==> src/rtl/uart_param_system.sv <==
// uart_param_system: parameterised UART transmitter and receiver with a show-ahead RX FIFO.
module uart_param_system #(
  parameter int CLK_FREQ      = 50_000_000,
  parameter int BAUD_RATE     = 19200,
  parameter int DATA_WIDTH    = 8,
  parameter int PARITY        = 0,
  parameter int STOP_BITS     = 1,
  parameter int RX_FIFO_DEPTH = 4
) (
  input  logic                  clk,
  input  logic                  rstN,
  input  logic                  txByteStart,
  input  logic [DATA_WIDTH-1:0] byteForTx,
  output logic                  tx,
  output logic                  tx_ready,
  input  logic                  rx,
  input  logic                  rxByteRead,
  output logic [DATA_WIDTH-1:0] byteFromRx,
  output logic                  rx_new_byte_indicate,
  output logic                  rx_ready,
  output logic                  rx_frame_err,
  output logic                  rx_parity_err,
  output logic                  rx_overrun
);
  localparam int DIV = CLK_FREQ / BAUD_RATE;
  localparam int CW = $clog2(DIV + 1);
  localparam int AW = $clog2(RX_FIFO_DEPTH);
  localparam int EW = DATA_WIDTH + 2;
  localparam logic [CW-1:0] bitEnd = CW'(DIV - 1);
  localparam logic [CW-1:0] halfEnd = CW'(DIV / 2 - 1);
  localparam logic [3:0] lastData = 4'(DATA_WIDTH - 1);
  localparam logic [3:0] lastStop = 4'(STOP_BITS - 1);
  localparam logic [2:0] IDLE = 3'd0, START = 3'd1, DATA = 3'd2, PAR = 3'd3, STOP = 3'd4, WAIT_IDLE = 3'd5;

  function automatic logic parBit(input logic [DATA_WIDTH-1:0] d);
    return PARITY == 1 ? ~^d : ^d;
  endfunction

  logic [2:0] txState;
  logic [CW-1:0] txCnt;
  logic [3:0] txIdx;
  logic [DATA_WIDTH-1:0] txShift;
  logic txPar;

  always_ff @(posedge clk or negedge rstN) begin
    if (!rstN) begin
      txState <= IDLE;
      txCnt <= '0;
      txIdx <= '0;
      txShift <= '0;
      txPar <= 1'b0;
    end else if (txState == IDLE) begin
      txCnt <= '0;
      txIdx <= '0;
      if (txByteStart) begin
        txShift <= byteForTx;
        txPar <= parBit(byteForTx);
        txState <= START;
      end
    end else if (txCnt != bitEnd) begin
      txCnt <= txCnt + 1'b1;
    end else begin
      txCnt <= '0;
      case (txState)
        START: txState <= DATA;
        DATA: begin
          txShift <= txShift >> 1;
          txIdx <= txIdx == lastData ? 4'd0 : txIdx + 1'b1;
          if (txIdx == lastData) txState <= PARITY != 0 ? PAR : STOP;
        end
        PAR: txState <= STOP;
        default: begin
          txIdx <= txIdx == lastStop ? 4'd0 : txIdx + 1'b1;
          if (txIdx == lastStop) txState <= IDLE;
        end
      endcase
    end
  end

  assign tx = txState == START ? 1'b0 : txState == DATA ? txShift[0] : txState == PAR ? txPar : 1'b1;
  assign tx_ready = txState == IDLE;

  logic rxS1, rxS2, rxPrev;
  logic [2:0] rxState;
  logic [CW-1:0] rxCnt;
  logic [3:0] rxIdx;
  logic [DATA_WIDTH-1:0] rxShift;
  logic rxParErr, rxFrmErr;
  logic rxSample, frmNext, push;

  assign rxSample = rxCnt == (rxState == START ? halfEnd : bitEnd);
  assign frmNext = rxFrmErr | ~rxS2;
  assign push = rxState == STOP && rxSample && rxIdx == lastStop;

  always_ff @(posedge clk or negedge rstN) begin
    if (!rstN) begin
      {rxS1, rxS2, rxPrev} <= 3'b111;
      rxState <= IDLE;
      rxCnt <= '0;
      rxIdx <= '0;
      rxShift <= '0;
      rxParErr <= 1'b0;
      rxFrmErr <= 1'b0;
    end else begin
      {rxS1, rxS2, rxPrev} <= {rx, rxS1, rxS2};
      case (rxState)
        IDLE: begin
          rxCnt <= '0;
          rxIdx <= '0;
          rxParErr <= 1'b0;
          rxFrmErr <= 1'b0;
          if (rxPrev && !rxS2) rxState <= START;
        end
        WAIT_IDLE: if (rxS2) rxState <= IDLE;
        default:
          if (!rxSample) rxCnt <= rxCnt + 1'b1;
          else begin
            rxCnt <= '0;
            case (rxState)
              START: rxState <= rxS2 ? IDLE : DATA;
              DATA: begin
                rxShift <= {rxS2, rxShift[DATA_WIDTH-1:1]};
                rxIdx <= rxIdx == lastData ? 4'd0 : rxIdx + 1'b1;
                if (rxIdx == lastData) rxState <= PARITY != 0 ? PAR : STOP;
              end
              PAR: begin
                rxParErr <= rxS2 != parBit(rxShift);
                rxState <= STOP;
              end
              default: begin
                rxFrmErr <= frmNext;
                rxIdx <= rxIdx == lastStop ? 4'd0 : rxIdx + 1'b1;
                if (rxIdx == lastStop) rxState <= frmNext ? WAIT_IDLE : IDLE;
              end
            endcase
          end
      endcase
    end
  end

  assign rx_ready = rxState == IDLE;

  logic [EW-1:0] mem [RX_FIFO_DEPTH];
  logic [AW:0] wrPtr, rdPtr;
  logic empty, full, pop, wr;
  logic [EW-1:0] head;

  assign empty = wrPtr == rdPtr;
  assign full = wrPtr == {~rdPtr[AW], rdPtr[AW-1:0]};
  assign pop = rxByteRead && !empty;
  assign wr = push && (!full || pop);

  always_ff @(posedge clk or negedge rstN) begin
    if (!rstN) begin
      wrPtr <= '0;
      rdPtr <= '0;
      rx_overrun <= 1'b0;
    end else begin
      if (wr) wrPtr <= wrPtr + 1'b1;
      if (pop) rdPtr <= rdPtr + 1'b1;
      if (pop) rx_overrun <= 1'b0;
      else if (push && full) rx_overrun <= 1'b1;
    end
  end

  always_ff @(posedge clk) if (wr) mem[wrPtr[AW-1:0]] <= {rxParErr, frmNext, rxShift};

  assign head = empty ? '0 : mem[rdPtr[AW-1:0]];
  assign {rx_parity_err, rx_frame_err, byteFromRx} = head;
  assign rx_new_byte_indicate = !empty;
endmodule
==> config.mk <==
export PLATFORM = ihp-sg13g2
export DESIGN_NAME = uart_param_system
export DESIGN_NICKNAME = d
export VERILOG_FILES = /design/src/rtl/uart_param_system.sv
export SDC_FILE = /design/constraint.sdc
export NUM_CORES = 1
export LEC_CHECK = 0
export BUFFER_PORTS_ARGS = -buffer_cell sg13g2_buf_2
export CAP_MARGIN = 5
export CELL_PAD_IN_SITES_DETAIL_PLACEMENT = 1
export CELL_PAD_IN_SITES_GLOBAL_PLACEMENT = 1
export CORE_MARGIN = 25
export CORE_UTILIZATION = 46
export DETAILED_ROUTE_END_ITERATION = 10
export PLACE_DENSITY_LB_ADDON = 0.15
export SYNTH_ARGS = -nofsm -noshare
export SYNTH_HDL_FRONTEND = slang
export SYNTH_SLANG_ARGS = --single-unit
==> constraint.sdc <==
create_clock -name clk -period 1.9 [get_ports clk]
set_input_delay 0.38 -clock clk [delete_from_list [all_inputs] [get_ports clk]]
set_output_delay 0.38 -clock clk [all_outputs]
set_load 0.02 [all_outputs]
==> ihp-sg13g2_excerpts/config.mk <==
# Some lines of ihp-sg13g2/config.mk
# The design's config.mk overrides what is set with ?=.
export DONT_USE_CELLS += \
sg13g2_lgcp_1 \
sg13g2_sighold \
sg13g2_slgcp_1 \
sg13g2_dfrbp_2
export CORE_MARGIN ?= 17.5
export PLACE_DENSITY ?= 0.65
export MIN_ROUTING_LAYER    ?= Metal2
export MAX_ROUTING_LAYER    ?= Metal5
==> ihp-sg13g2_excerpts/tech.lef <==
# Some lines of ihp-sg13g2/lef/sg13g2_tech.lef
LAYER Metal2
  TYPE ROUTING ;
  DIRECTION VERTICAL ;
  PITCH 0.48 ;
  WIDTH 0.20 ;
END Metal2
LAYER Metal3
  TYPE ROUTING ;
  DIRECTION HORIZONTAL ;
  PITCH 0.42 ;
  WIDTH 0.20 ;
END Metal3
LAYER Metal4
  TYPE ROUTING ;
  DIRECTION VERTICAL ;
  PITCH 0.48 ;
  WIDTH 0.20 ;
END Metal4
LAYER Metal5
  TYPE ROUTING ;
  DIRECTION HORIZONTAL ;
  PITCH 0.42 ;
  WIDTH 0.20 ;
END Metal5
# Some lines of ihp-sg13g2/lef/sg13g2_stdcell.lef
SITE CoreSite
  CLASS CORE ;
  SIZE 0.48 BY 3.78 ;
END CoreSite
==> ihp-sg13g2_excerpts/setRC.tcl <==
# Some lines of ihp-sg13g2/setRC.tcl
# kohm/um and pF/um, for estimates until the routed wires are extracted.
set_layer_rc -layer Metal2 -resistance 2.53519E-03 -capacitance 1.69121E-04
set_layer_rc -layer Metal3 -resistance 1.54329E-03 -capacitance 1.82832E-04
set_layer_rc -layer Metal4 -resistance 6.31424E-04 -capacitance 1.66454E-04
set_layer_rc -layer Metal5 -resistance 6.84051E-04 -capacitance 8.57431E-05
set_wire_rc -signal -resistance 2.07259E-03 -capacitance 1.73072E-04
set_wire_rc -clock -resistance 2.48603E-03 -capacitance 1.44812E-04
==> ihp-sg13g2_excerpts/cells.lib <==
/* An excerpt, not the whole library; the values are those that the flow read. Cells: for some kinds
   of gate, the type with the most total area after synthesis of the first run. It also covers part
   of the worst setup path after layout of the first run. Some of that path's arcs have their delay
   table, with only the index points near the path's slews and loads. Where several tables fit an
   arc's edges, the slowest sets its delay; tables that set no delay on this path are left out. The
   other tables are samples, cut to their first index points. Other cells, attributes and tables are
   omitted. */
/* ihp-sg13g2/lib/sg13g2_stdcell_typ_1p20V_25C.lib */
library (sg13g2_stdcell_typ_1p20V_25C) {
  delay_model : table_lookup;
  capacitive_load_unit (1,pf);
  leakage_power_unit : "1pW";
  time_unit : "1ns";
  voltage_unit : "1V";
  nom_temperature : 25;
  nom_voltage : 1.2;
  operating_conditions (sg13g2_stdcell_typ_1p20V_25C) {
    process : 1;
    temperature : 25;
    voltage : 1.2;
  }
  power_lut_template (POWER_7x7ds1) {
    variable_1 : input_transition_time;
    variable_2 : total_output_net_capacitance;
  }
  lu_table_template (TIMING_DELAY_7x7ds1) {
    variable_1 : input_net_transition;
    variable_2 : total_output_net_capacitance;
  }
  power_lut_template (passive_POWER_7x1ds1) {
    variable_1 : input_transition_time;
  }
  cell (sg13g2_and2_2) {
    area : 10.8864;
    pin (X) {
      direction : "output";
      function : "(A*B)";
      timing () {
        related_pin : "B";
        timing_sense : positive_unate;
        timing_type : combinational;
        cell_rise (TIMING_DELAY_7x7ds1) {
          index_1 ("0.0186, 0.0966");
          index_2 ("0.001, 0.0468");
          values ( \
            "0.0863817, 0.164218", \
            "0.119986, 0.198528" \
          );
        }
      }
    }
    pin (A) {
      direction : "input";
      capacitance : 0.00253864;
      rise_capacitance : 0.00254264;
      fall_capacitance : 0.00253463;
    }
    pin (B) {
      direction : "input";
      capacitance : 0.00255322;
      rise_capacitance : 0.00261141;
      fall_capacitance : 0.00249503;
    }
  }
  cell (sg13g2_buf_1) {
    area : 7.2576;
    pin (X) {
      direction : "output";
      function : "A";
      timing () {
        related_pin : "A";
        timing_sense : positive_unate;
        timing_type : combinational;
        cell_rise (TIMING_DELAY_7x7ds1) {
          index_1 ("0.0966, 0.174");
          index_2 ("0.0234, 0.039, 0.0648");
          values ( \
            "0.149228, 0.192875, 0.26469", \
            "0.170779, 0.214343, 0.286279" \
          );
        }
      }
    }
    pin (A) {
      direction : "input";
      capacitance : 0.00226339;
      rise_capacitance : 0.00229273;
      fall_capacitance : 0.00223405;
    }
  }
  cell (sg13g2_dfrbpq_1) {
    area : 48.9888;
    cell_leakage_power : 510.516;
    pin (Q) {
      direction : "output";
      function : "IQ";
      timing () {
        related_pin : "CLK";
        timing_sense : non_unate;
        timing_type : rising_edge;
        cell_rise (TIMING_DELAY_7x7ds1) {
          index_1 ("0.0186, 0.0966, 0.174");
          index_2 ("0.0234, 0.039, 0.0648, 0.108");
          values ( \
            "0.221556, 0.264872, 0.336742, 0.456284", \
            "0.259702, 0.303134, 0.374646, 0.494267", \
            "0.28525, 0.328671, 0.400172, 0.519756" \
          );
        }
      }
    }
    pin (CLK) {
      direction : "input";
      capacitance : 0.00276968;
      rise_capacitance : 0.00296935;
      fall_capacitance : 0.00253673;
      internal_power () {
        rise_power (passive_POWER_7x1ds1) {
          index_1 ("0.0186, 0.0966, 0.174");
          values ( \
            "0.0110468, 0.0106605, 0.0106869" \
          );
        }
      }
    }
    pin (D) {
      direction : "input";
      capacitance : 0.00141962;
      rise_capacitance : 0.00140953;
      fall_capacitance : 0.00142972;
    }
    pin (RESET_B) {
      direction : "input";
      capacitance : 0.00508666;
      rise_capacitance : 0.00509659;
      fall_capacitance : 0.00507838;
    }
    ff (IQ,IQN) {
      clear : "RESET_B'";
      clocked_on : "CLK";
      next_state : "D";
    }
  }
  cell (sg13g2_mux2_1) {
    area : 18.144;
    cell_leakage_power : 246.339;
    pin (X) {
      direction : "output";
      function : "(!S*A0)+(S*A1)";
      internal_power () {
        related_pin : "S";
        rise_power (POWER_7x7ds1) {
          index_1 ("0.0186, 0.0966, 0.174");
          index_2 ("0.001, 0.0234, 0.039");
          values ( \
            "0.00907677, 0.00945737, 0.00948487", \
            "0.00898543, 0.00934673, 0.00940513", \
            "0.00895423, 0.00924473, 0.00930633" \
          );
        }
      }
    }
    pin (A0) {
      direction : "input";
      capacitance : 0.00278055;
      rise_capacitance : 0.00282301;
      fall_capacitance : 0.00273808;
    }
    pin (A1) {
      direction : "input";
      capacitance : 0.00288461;
      rise_capacitance : 0.0029269;
      fall_capacitance : 0.00284232;
    }
    pin (S) {
      direction : "input";
      capacitance : 0.00505031;
      rise_capacitance : 0.00509659;
      fall_capacitance : 0.00500403;
    }
  }
  cell (sg13g2_mux2_2) {
    area : 19.9584;
    pin (X) {
      direction : "output";
      function : "(!S*A0)+(S*A1)";
      timing () {
        related_pin : "S";
        timing_sense : positive_unate;
        timing_type : combinational;
        when : "(!A0 * A1)";
        cell_rise (TIMING_DELAY_7x7ds1) {
          index_1 ("0.0186, 0.0966");
          index_2 ("0.001, 0.0468");
          values ( \
            "0.0927207, 0.17039", \
            "0.127029, 0.205277" \
          );
        }
      }
    }
    pin (A0) {
      direction : "input";
      capacitance : 0.00277208;
      rise_capacitance : 0.00281155;
      fall_capacitance : 0.0027326;
    }
    pin (A1) {
      direction : "input";
      capacitance : 0.00287527;
      rise_capacitance : 0.00291488;
      fall_capacitance : 0.00283566;
    }
    pin (S) {
      direction : "input";
      capacitance : 0.00504218;
      rise_capacitance : 0.0050886;
      fall_capacitance : 0.00499575;
    }
  }
  cell (sg13g2_nand3_1) {
    area : 9.072;
    pin (Y) {
      direction : "output";
      function : "!(A*B*C)";
      timing () {
        related_pin : "B";
        timing_sense : negative_unate;
        timing_type : combinational;
        cell_fall (TIMING_DELAY_7x7ds1) {
          index_1 ("0.0186, 0.0966");
          index_2 ("0.0234, 0.039, 0.0648");
          values ( \
            "0.188643, 0.281644, 0.435409", \
            "0.223065, 0.316535, 0.470481" \
          );
        }
      }
    }
    pin (A) {
      direction : "input";
      capacitance : 0.00287977;
      rise_capacitance : 0.00291574;
      fall_capacitance : 0.0028438;
    }
    pin (B) {
      direction : "input";
      capacitance : 0.00300949;
      rise_capacitance : 0.00311491;
      fall_capacitance : 0.00290407;
    }
    pin (C) {
      direction : "input";
      capacitance : 0.00297917;
      rise_capacitance : 0.00310025;
      fall_capacitance : 0.00285809;
    }
  }
  cell (sg13g2_nor2b_2) {
    area : 12.7008;
    pin (Y) {
      direction : "output";
      function : "!(A+!B_N)";
      timing () {
        related_pin : "B_N";
        timing_sense : positive_unate;
        timing_type : combinational;
        cell_rise (TIMING_DELAY_7x7ds1) {
          index_1 ("0.174, 0.3294");
          index_2 ("0.001, 0.0468");
          values ( \
            "0.14183, 0.278166", \
            "0.178896, 0.316831" \
          );
        }
      }
    }
    pin (A) {
      direction : "input";
      capacitance : 0.00567165;
      rise_capacitance : 0.00582798;
      fall_capacitance : 0.00551533;
    }
    pin (B_N) {
      direction : "input";
      capacitance : 0.00268047;
      rise_capacitance : 0.00272502;
      fall_capacitance : 0.00263592;
    }
  }
  cell (sg13g2_o21ai_1) {
    area : 9.072;
    cell_leakage_power : 126.64;
    pin (Y) {
      direction : "output";
      function : "!((A1+A2)*B1)";
    }
    pin (A1) {
      direction : "input";
      capacitance : 0.00337155;
      rise_capacitance : 0.00346418;
      fall_capacitance : 0.00327892;
    }
    pin (A2) {
      direction : "input";
      capacitance : 0.0033406;
      rise_capacitance : 0.00352754;
      fall_capacitance : 0.00315366;
    }
    pin (B1) {
      direction : "input";
      capacitance : 0.00320963;
      rise_capacitance : 0.00329962;
      fall_capacitance : 0.00311964;
    }
  }
  cell (sg13g2_xnor2_1) {
    area : 14.5152;
    cell_leakage_power : 194.767;
    pin (Y) {
      direction : "output";
      function : "!(A^B)";
    }
    pin (A) {
      direction : "input";
      capacitance : 0.00562179;
      rise_capacitance : 0.00565498;
      fall_capacitance : 0.0055886;
    }
    pin (B) {
      direction : "input";
      capacitance : 0.00508831;
      rise_capacitance : 0.00510961;
      fall_capacitance : 0.00506701;
    }
  }
}
### Use of the excerpt's cells after synthesis of the first run

Cells by type:

| cell | number | area of all instances (µm²) |
|---|---|---|
| dfrbpq_1 | 107 | 5241.8 |
| mux2_1 | 50 | 907.2 |
| xnor2_1 | 23 | 333.8 |
| o21ai_1 | 32 | 290.3 |
| buf_1 | 24 | 174.2 |
| nand3_1 | 16 | 145.2 |
| mux2_2 | 2 | 39.9 |
| nor2b_2 | 1 | 12.7 |
| and2_2 | 1 | 10.9 |
| types not in the excerpt (33) | 285 | 3176.8 |
| total | 541 | 10332.8 |

### Slew, load and delay along the final worst setup path of the first run

With extracted wires. A load is pins plus wire; the timer also models wire resistance, so a delay can differ from the table's value at that load.

| start of the path | value |
|---|---|
| kind | register to register |
| launch clock arrival | 0.2927 ns |

Arc by arc:

| cell | timing arc | edges | input wire delay (ns) | slew at the input (ns) | load capacitance (pF) | cell delay (ns) |
|---|---|---|---|---|---|---|
| dfrbpq_1 | CLK->Q | rise->rise | 0.0000 | 0.0300 | 0.0450 | 0.2867 |
| nor2b_2 | B_N->Y | rise->rise | 0.0010 | 0.1871 | 0.0166 | 0.1913 |
| and2_2 | B->X | rise->rise | 0.0002 | 0.0923 | 0.0127 | 0.1381 |
| mux2_2 | S->X | rise->rise | 0.0002 | 0.0450 | 0.0270 | 0.1482 |
| nand3_1 | B->Y | rise->fall | 0.0004 | 0.0731 | 0.0283 | 0.2417 |
| nor3_1 | B->Y | fall->rise | 0.0004 | 0.2519 | 0.0068 | 0.1817 |
| buf_1 | A->X | rise->rise | 0.0000 | 0.1430 | 0.0521 | 0.2416 |
| mux2_1 | S->X | rise->fall | 0.0005 | 0.2168 | 0.0079 | 0.2220 |

| at the end point | value |
|---|---|
| data arrival time | 1.9469 ns |
| data required time | 2.0772 ns |
| path slack | 0.1302 ns |

==> results summary, run 1 <==
The worst setup path is of the flip-flop to flip-flop kind. The detailed-placement wirelength estimate came out at roughly 13,000 um. In this run, the clock network consumes 32.5% of the power.

The number of clock sinks is 107. The count of nets left with antenna violations once routing finished came out at 0. The ratio of final minimum period to clock period is 93.1%. Counting every instance in the synthesized netlist gives 541. The number of levels in the clock H-tree came out at 4. The depth of the worst hold-timing path is 0. In this run the register-to-register setup slack is 0.13 ns. The final critical path time including I/O delays and setup is 1.77 ns. In this run switching power makes up 17.9% of total power.

The overflow left after global routing is 0. Each instance of the synthesized netlist takes up on average between 15 and 20 um^2. In this run the critical register-to-register path is captured at mem[1][2]$_DFFE_PP_. Clock latency on the worst-skew pair, taken at its later pin, is 0.30 ns. Setup repair after global routing left no endpoint under its margin. The portion of total power attributed to sequential cells came out at 59.4%. The number of iterations in the first detailed-routing pass came out at 4. Clock-pin slew was measured on the worst setup and hold paths at ~0.030 ns. 28 I/O pins were placed. The proportion of synthesized chip area in sequential cells is 50.7%. The remaining routing DRC violations is 0.

The total length of routed wires came out at 17,400 um. The most used flip-flop cell after synthesis is dfrbpq_1. The number of flip-flops and latches in the synthesized netlist is 107. The number of global-route vias before repair is 4,326.

The signed area change from the synthesized netlist to the final layout is 9.97%. The checks that failed: fanout limit. The number of placement rows is 39.

The height of the chip came out at 200 um. The layout net count is 631. 0 antenna diodes ended up in the layout. The min-delay analysis places its worst path in the category flip-flop to flip-flop. Using the TritonRoute via totals, the vias-per-cell ratio works out to 6.35.

Adding up every negative setup slack in the final design gives 0 ns. The initial antenna violation count is 0. The required time at the endpoint of the critical path is 2.08 ns. The maximum clock frequency came out at 0.565 GHz. The static leakage came out at 0.679 uW. The startpoint type of the worst setup path is a flip-flop. The internal power summed over all cells came out at between 4000 and 5000 uW. Headroom to the max-slew limit came out at around 85%. In this run the top signal layer used is Metal5. In this run the standard cell core region covers roughly 0.022 mm^2. In this run the deepest clock path goes through 2 buffers. The quantity of I/O buffers inserted on ports is 27. The worst clock skew on the final layout came out at roughly 0.013 ns. Entering global routing, the biggest net connects 17 pins. The detail-routed net length per standard cell came out at 28.1 um. The total CTS buffers is 17. After detailed routing, the Metal4 layer carries 257 um of wire. Setup violations remaining at the end of the flow were counted as 0.

The worst register-to-register path has a depth of 7. The total net switching power is 1060 uW. In the final routing, the length of wire on Metal2 measures slightly below 10,000 um. The worst hold endpoint is rxS2$_DFF_PN1_. The width of the die came out at 200 um. Routability-driven placement finished with a final weighted congestion of 0.489.

The worst-path maximum fanout came out at 8. The global-route total usage across every layer is 6.09%. The area of the die is 0.0400 mm^2. The total Metal3 wirelength after detailed routing came out at 7530 um. For this configuration, the core starts out at a cell density of a little under half. The first-pass GRT wire length is roughly 28,000 um.

The number of placed instances with taps included is between 500 and 600. TritonCTS built the clock tree. The root buffer selected by CTS is buf_8.

The unique cell type count in the Yosys netlist came out at between 40 and 50. The final instance count without filler cells is 621. The transition time at the pin with the least slew margin is 0.385 ns. In this run the power density over the cells is 521 mW/mm^2. The max-capacitance violation count is 0. The number of vias in the routed layout came out at 3,941. For this run, the share of the core covered by cells in the final layout is a little over 50%.

The launch point of the worst hold path is rxS1$_DFF_PN1_. The proportion of power drawn by combinational gates came out at under 10%. The data arrival time of the critical path is slightly below 2 ns. The violation count after the first detailed-route iteration came out at 173. The run finished, with violations left.

VDD sags by at most 8930 uV. The netlist area before placement is 0.0103 mm^2. The number of warnings issued by yosys is 1.

The type of destination of the critical path is a flip-flop. The startpoint identified for the worst register-to-register timing path is rxState[0]$_DFFE_PN0P_. The post-route netlist has 11.1% of its cells at a drive strength greater than 1. The number of pins with negative max-slew slack in the final report was 0. The final number of hold-violating endpoints was 0.

The number of max-fanout violations in the final report is 1. The number of tap instances came out at 0.
## cell families (layout without fill, tap and decap cells)
family / Yosys count / count (layout) / synth area share (%)
buf+inv: 66 / 107 / 6.94
other cells: 1 / 40 / 0.0702
xor+xnor: 34 / 34 / 4.78
flops: 107 / 107 / 50.7
compound gates: 83 / 83 / 8.06
mux: 62 / 62 / 12.9
simple gates: 188 / 188 / 16.6
## layout by cell type, fill, tap and decap left out, types with 11 or more instances in the layout
cell type  count
nor2b_1       12
nor2_1        36
dfrbpq_1     106
buf_2         32
mux2_1        50
nor3_1        22
inv_1         21
buf_16        16
tiehi         40
nand2_1       36
a21oi_1       29
a21o_1        12
o21ai_1       32
nor4_1        11
buf_1         32
nand3_1       16
xnor2_1       23
xor2_1        11
and2_1        23
## sequential cells by signal, summed over array words and instances, names as in the netlist
register,cells
rxFrmErr,1
txShift,8
rxPrev,1
txIdx,4
txPar,1
rxCnt,12
rxS2,1
rxParErr,1
wrPtr,3
rdPtr,3
rxS1,1
rxShift,8
txState,3
txCnt,12
rxState,3
mem,40
rx_overrun,1
rxIdx,4
## area by class of cell
type | instances | area, um^2
Timing Repair Buffer | 67 | 584
Clock inverter | 5 | 27.2
Fill cell | 1379 | 10600
Multi-Input combinational cell | 367 | 4370
Sequential cell | 107 | 5240
Tie cell | 40 | 290
Inverter | 18 | 102
Clock buffer | 17 | 749
## how the worst max path moves through the flow
| stage | to | cells past startpoint | start | slack (ns) |
|---|---|---|---|---|
| after floorplan | mem[3][0]$_DFFE_PP_ | 9 | rxCnt[2]$_DFFE_PN0N_ | 0.52 |
| after global placement | mem[1][4]$_DFFE_PP_ | 7 | rxState[0]$_DFFE_PN0P_ | 0.21 |
| after detailed placement | mem[1][0]$_DFFE_PP_ | 7 | rxState[0]$_DFFE_PN0P_ | 0.17 |
| after CTS | byteFromRx[0] | 6 | rdPtr[0]$_DFFE_PN0P_ | 0.1 |
| after global routing | mem[1][0]$_DFFE_PP_ | 7 | rxCnt[3]$_DFFE_PN0N_ | 0.02 |
| final | mem[1][2]$_DFFE_PP_ | 7 | rxState[0]$_DFFE_PN0P_ | 0.13 |
## power groups by stage
stage | combinational (uW) | sequential [uW] | clock (uW)
6_report | 484 | 3510 | 1920
5_1_grt | 549 | 3540 | 2040
3_3_place_gp | 461 | 3520 | 0
3_5_place_dp | 484 | 3530 | 0
2_1_floorplan | 447 | 3480 | 0
4_1_cts | 487 | 3520 | 1970
## layer usage
| metal | vias up | GRT usage [%] |
|---|---|---|
| Metal1 | 2076 | - |
| Metal2 | 1813 | 15.4 |
| Metal3 | 50 | 9.50 |
| Metal4 | 2 | 0.0896 |
| Metal5 | - | 0 |
## critical path, cell delays in order (launching register included)
cell      delay (ns)
dfrbpq_1        0.29
nor2b_2         0.19
and2_2          0.14
mux2_2          0.15
nand3_1         0.24
nor3_1          0.18
buf_1           0.24
mux2_1          0.22
## cell usage after synthesis, drive strengths merged (3+ instances only)
cell	number	area share, %
a21o	12	1.5
a21oi	30	2.7
a221oi	4	0.56
a22oi	5	0.52
and2	24	2.1
and3	3	0.37
and4	3	0.44
buf	48	6.0
dfrbpq	107	51
inv	18	0.98
mux2	52	9.2
mux4	10	3.7
nand2	36	2.5
nand2b	8	0.70
nand3	16	1.4
nand4	5	0.53
nor2	37	2.6
nor2b	13	1.2
nor3	23	2.1
nor4	14	1.8
o21ai	32	2.8
xnor2	23	3.2
xor2	11	1.5
## metrics by stage
| stage | hold WS [ns] | total power (uW) | setup WS [ns] | area, um^2 |
|---|---|---|---|---|
| global route | 0.194 | 6130 | 0.0225 | 11400 |
| global placement | 0.184 | 3990 | 0.211 | 10600 |
| CTS | 0.178 | 5970 | 0.0965 | 11400 |
| finish | 0.193 | 5920 | 0.130 | 11400 |
| detailed placement | 0.186 | 4020 | 0.166 | 10600 |
| floorplan | 0.184 | 3920 | 0.518 | 10600 |
## timing repair
item | CTS | global route
endpoints found under the setup margin | 8 | 1
hold buffers | 0 | 0
endpoints found under the hold margin | 0 | 0
setup buffers | 0 | 0
gates resized for setup | 1 | 1
cloned | 0 | 0
(Power assumes the default switching activity.)
==> inputs of run 2 (changes only) <==
==> constraint.sdc (replaced) <==
create_clock -name clk -period 2.1 [get_ports clk]
set_input_delay 0.42 -clock clk [delete_from_list [all_inputs] [get_ports clk]]
set_output_delay 0.42 -clock clk [all_outputs]
set_load 0.02 [all_outputs]
==> results summary, run 2 (synthesis gave the netlist of run 1 again) <==
The detail-routed net length per standard cell is 27.7 um (-1.4%). The launch point of the worst hold path is rxS1$_DFF_PN1_. The number of diodes added for antenna fixing came out at 0 (unchanged).

The starting density of the core was 47.0% (unchanged). The remaining routing DRC violations came out at 0 (unchanged). The worst-case setup margin in the final layout is 0.145 ns (+0.0151 ns). The worst slew margin relative to its limit is 82.6% (-2.0 points). The total Metal3 wirelength after detailed routing is 7450 um (-1.0%). The number of iterations in the first detailed-routing pass came out at 4 (unchanged). The depth of the worst hold-timing path is 0 (unchanged).

The violation count after the first detailed-route iteration is 175 (+1.2%). The static leakage came out at 0.679 uW (about the same). The worst setup slack for register-to-register paths came out at 0.29 ns (+0.16 ns). The initial antenna violation count is 0 (unchanged).

The fraction of Metal2 tracks used by global routing came out at 15.8% (+0.41 points). The number of levels in the clock H-tree is 4 (unchanged). TritonCTS built the clock tree. The signed area change from the synthesized netlist to the final layout is 9.45%. The quantity of I/O buffers inserted on ports came out at 27 (unchanged).

The area of the die came to 0.0400 mm^2 (unchanged). The number of cells on the worst reg-to-reg path came out at 7 (unchanged). The global routing stage identified its most utilized layer as Metal2. The count of hold-fix buffers inserted at cts is 0 (unchanged). The first-pass GRT wire length is 28,400 um (about the same). The maximum clock frequency is 0.512 GHz. The worst clock skew on the final layout is 0.00449 ns (-0.00858 ns). The maximum vdd drop was 3890 uV (-56%). The final reports fail on fanout limit. The detailed-routed wire length on Metal4 is 230 um (-11%). The worst setup path is of the flip-flop to output pin kind. The core utilization of the finished layout is 51.4% (-0.25 points). The total CTS buffers is 17 (unchanged). Leaving out fill and tap cells, the most frequent cell in the layout is dfrbpq_1. The global-route total usage across every layer is 6.17% (+0.081 points). The root buffer cell chosen for the clock tree is buf_8. The total length of routed wires is 17,200 um (-1.7%). The power per cell area came out at 473 mW/mm^2 (-9.2%).

The final number of hold-violating endpoints was 0 (unchanged). In the layout the commonest cells are dfrbpq_1 (107), mux2_1 (50), tiehi (40), nor2_1 (36), nand2_1 (36). The number of pins with negative max-slew slack in the final report came out at 0 (unchanged). The number of fill cells is 1,399 (+1.5%). The fraction of final layout cells with drive strength greater than 1 is 10.2% (-0.93 points). The clock-pin slew on the worst setup and hold paths is 0.03 ns (about the same). The summed negative setup slack over all endpoints was 0 ns (unchanged). The height of the chip came out at 200 um (unchanged). The post-CTS setup buffer count came out at 0 (unchanged). The core area came out at 0.0220 mm^2 (unchanged). The number of gates resized after cts was 0 (-1). The Metal3 capacity usage during global routing came out at 9.44% (-0.061 points). The number of tap instances came out at 0 (unchanged). The final hold slack is 0.195 ns (+0.00162 ns). The type of destination of the critical path is an output pin.

The data arrival time of the critical path is 1.53 ns (-0.42 ns). The insertion delay to the later sink of the worst-skew pair is 0.30 ns (about the same). Setup repair after global routing left no endpoint under its margin.

The number of top-level pins was 28 (unchanged). The detailed-placement wirelength estimate is 13,100 um (+0.66%). The number of clock sinks is 107 (unchanged).

The worst slack at placement is 0.290 ns (+0.124 ns). The post-detailed-route via-to-cell ratio is 6.34 (-0.16%). The flow ran to the end, but the final reports show violations.

The width of the die is 200 um (unchanged). The max-capacitance violation count came out at 0 (unchanged). The setup-violating endpoint count in the final report was 0 (unchanged).

The final weighted congestion of routability-driven global placement is 0.485 (-0.74%). The worst-path maximum fanout came out at 8 (unchanged). Subtracting the final worst setup slack from the clock period gives 1.95 ns. The maximum root-to-sink buffer count is 2 (unchanged). Of the available clock period, the critical path in the final layout requires between 90% and 100%. The endpoint identified for the worst register-to-register timing path is mem[3][4]$_DFFE_PP_.

The flip-flop count of the largest register, all copies and words added is 40 (unchanged). The number of max-fanout violations in the final report came to 1 (unchanged). The number of placement rows came out at 39 (unchanged). The type of the worst min-delay path is flip-flop to flip-flop. The number of vias in the routed layout is 3,922 (-0.48%).

The startpoint type of the worst setup path is a flip-flop. The overflow left after global routing came out at 0 (unchanged). The Metal2 layer wirelength in the final routing is 9470 um (-2.0%). The post-route total power is 5350 uW (-9.6%). The required time at the endpoint of the critical path is 1.68 ns (-0.40 ns).

The Metal4 track demand over resource came out at 0.123% (+0.034 points). The number of global-route vias before repair came out at 4,383 (+1.3%). The path with the worst hold slack has its endpoint at rxS2$_DFF_PN1_. The transition time at the pin with the least slew margin is 0.436 ns (+0.0503 ns). The remaining number of nets flagged by the antenna check after routing is 0 (unchanged).

The layout net count is 629 (-0.32%). The critical register-to-register path startpoint is rxState[0]$_DFFE_PN0P_. The maximum number of pins on one net before global-route repair came out at 17 (unchanged).
==> run 2: cell types whose count changed in the layout (fill, tap and decap cells not counted), sizes merged <==
cell	before	now
buf	84	82
==> run 2: stage by stage <==
step / cell area [um^2] / cells
after floorplan: 10600 / 580
after global placement: 10500 / 597
after detailed placement: 10500 / 597
after CTS: 11300 / 619
after global routing: 11300 / 619
final: 11300 / 619
==> run 2: metal layers <==
layer / up-vias / share of wire, %
Metal5: - / 0
Metal3: 25 / 43
Metal2: 1819 / 55
Metal1: 2078 / -
Metal4: 0 / 1.3
==> run 2: final cells by class <==
type | count | area [um^2] | area share [%]
flip-flops and latches | 107 | 5240 | 46.3
tie cells | 40 | 290 | 2.57
inverters | 18 | 102 | 0.898
multi-input cells | 367 | 4370 | 38.6
clock buffers | 17 | 749 | 6.63
repair buffers | 65 | 532 | 4.70
clock inverters | 5 | 27.2 | 0.241
==> run 2: worst max path at each step <==
stage / cells past startpoint / endpoint / from / slack [ns]
global route: 4 / byteFromRx[0] / rdPtr[0]$_DFFE_PN0P_ / 0.02
detailed placement: 7 / mem[0][0]$_DFFE_PP_ / rxState[0]$_DFFE_PN0P_ / 0.29
global placement: 7 / mem[0][6]$_DFFE_PP_ / rxState[0]$_DFFE_PN0P_ / 0.34
CTS: 4 / byteFromRx[0] / rdPtr[0]$_DFFE_PN0P_ / 0.11
finish: 4 / byteFromRx[0] / rdPtr[0]$_DFFE_PN0P_ / 0.15
floorplan: 4 / byteFromRx[2] / rdPtr[0]$_DFFE_PN0P_ / 0.69
==> run 2: power breakdown <==
group	total, uW	internal, uW	switching [uW]
logic	440	193	247
clock network	1740	1150	587
registers	3180	3050	122
==> run 2: critical path, cell delays in order (launching register included) <==
cell and delay, ns:
dfrbpq_1 0.31, buf_1 0.41, mux4_1 0.34, and2_1 0.09, buf_2 0.09
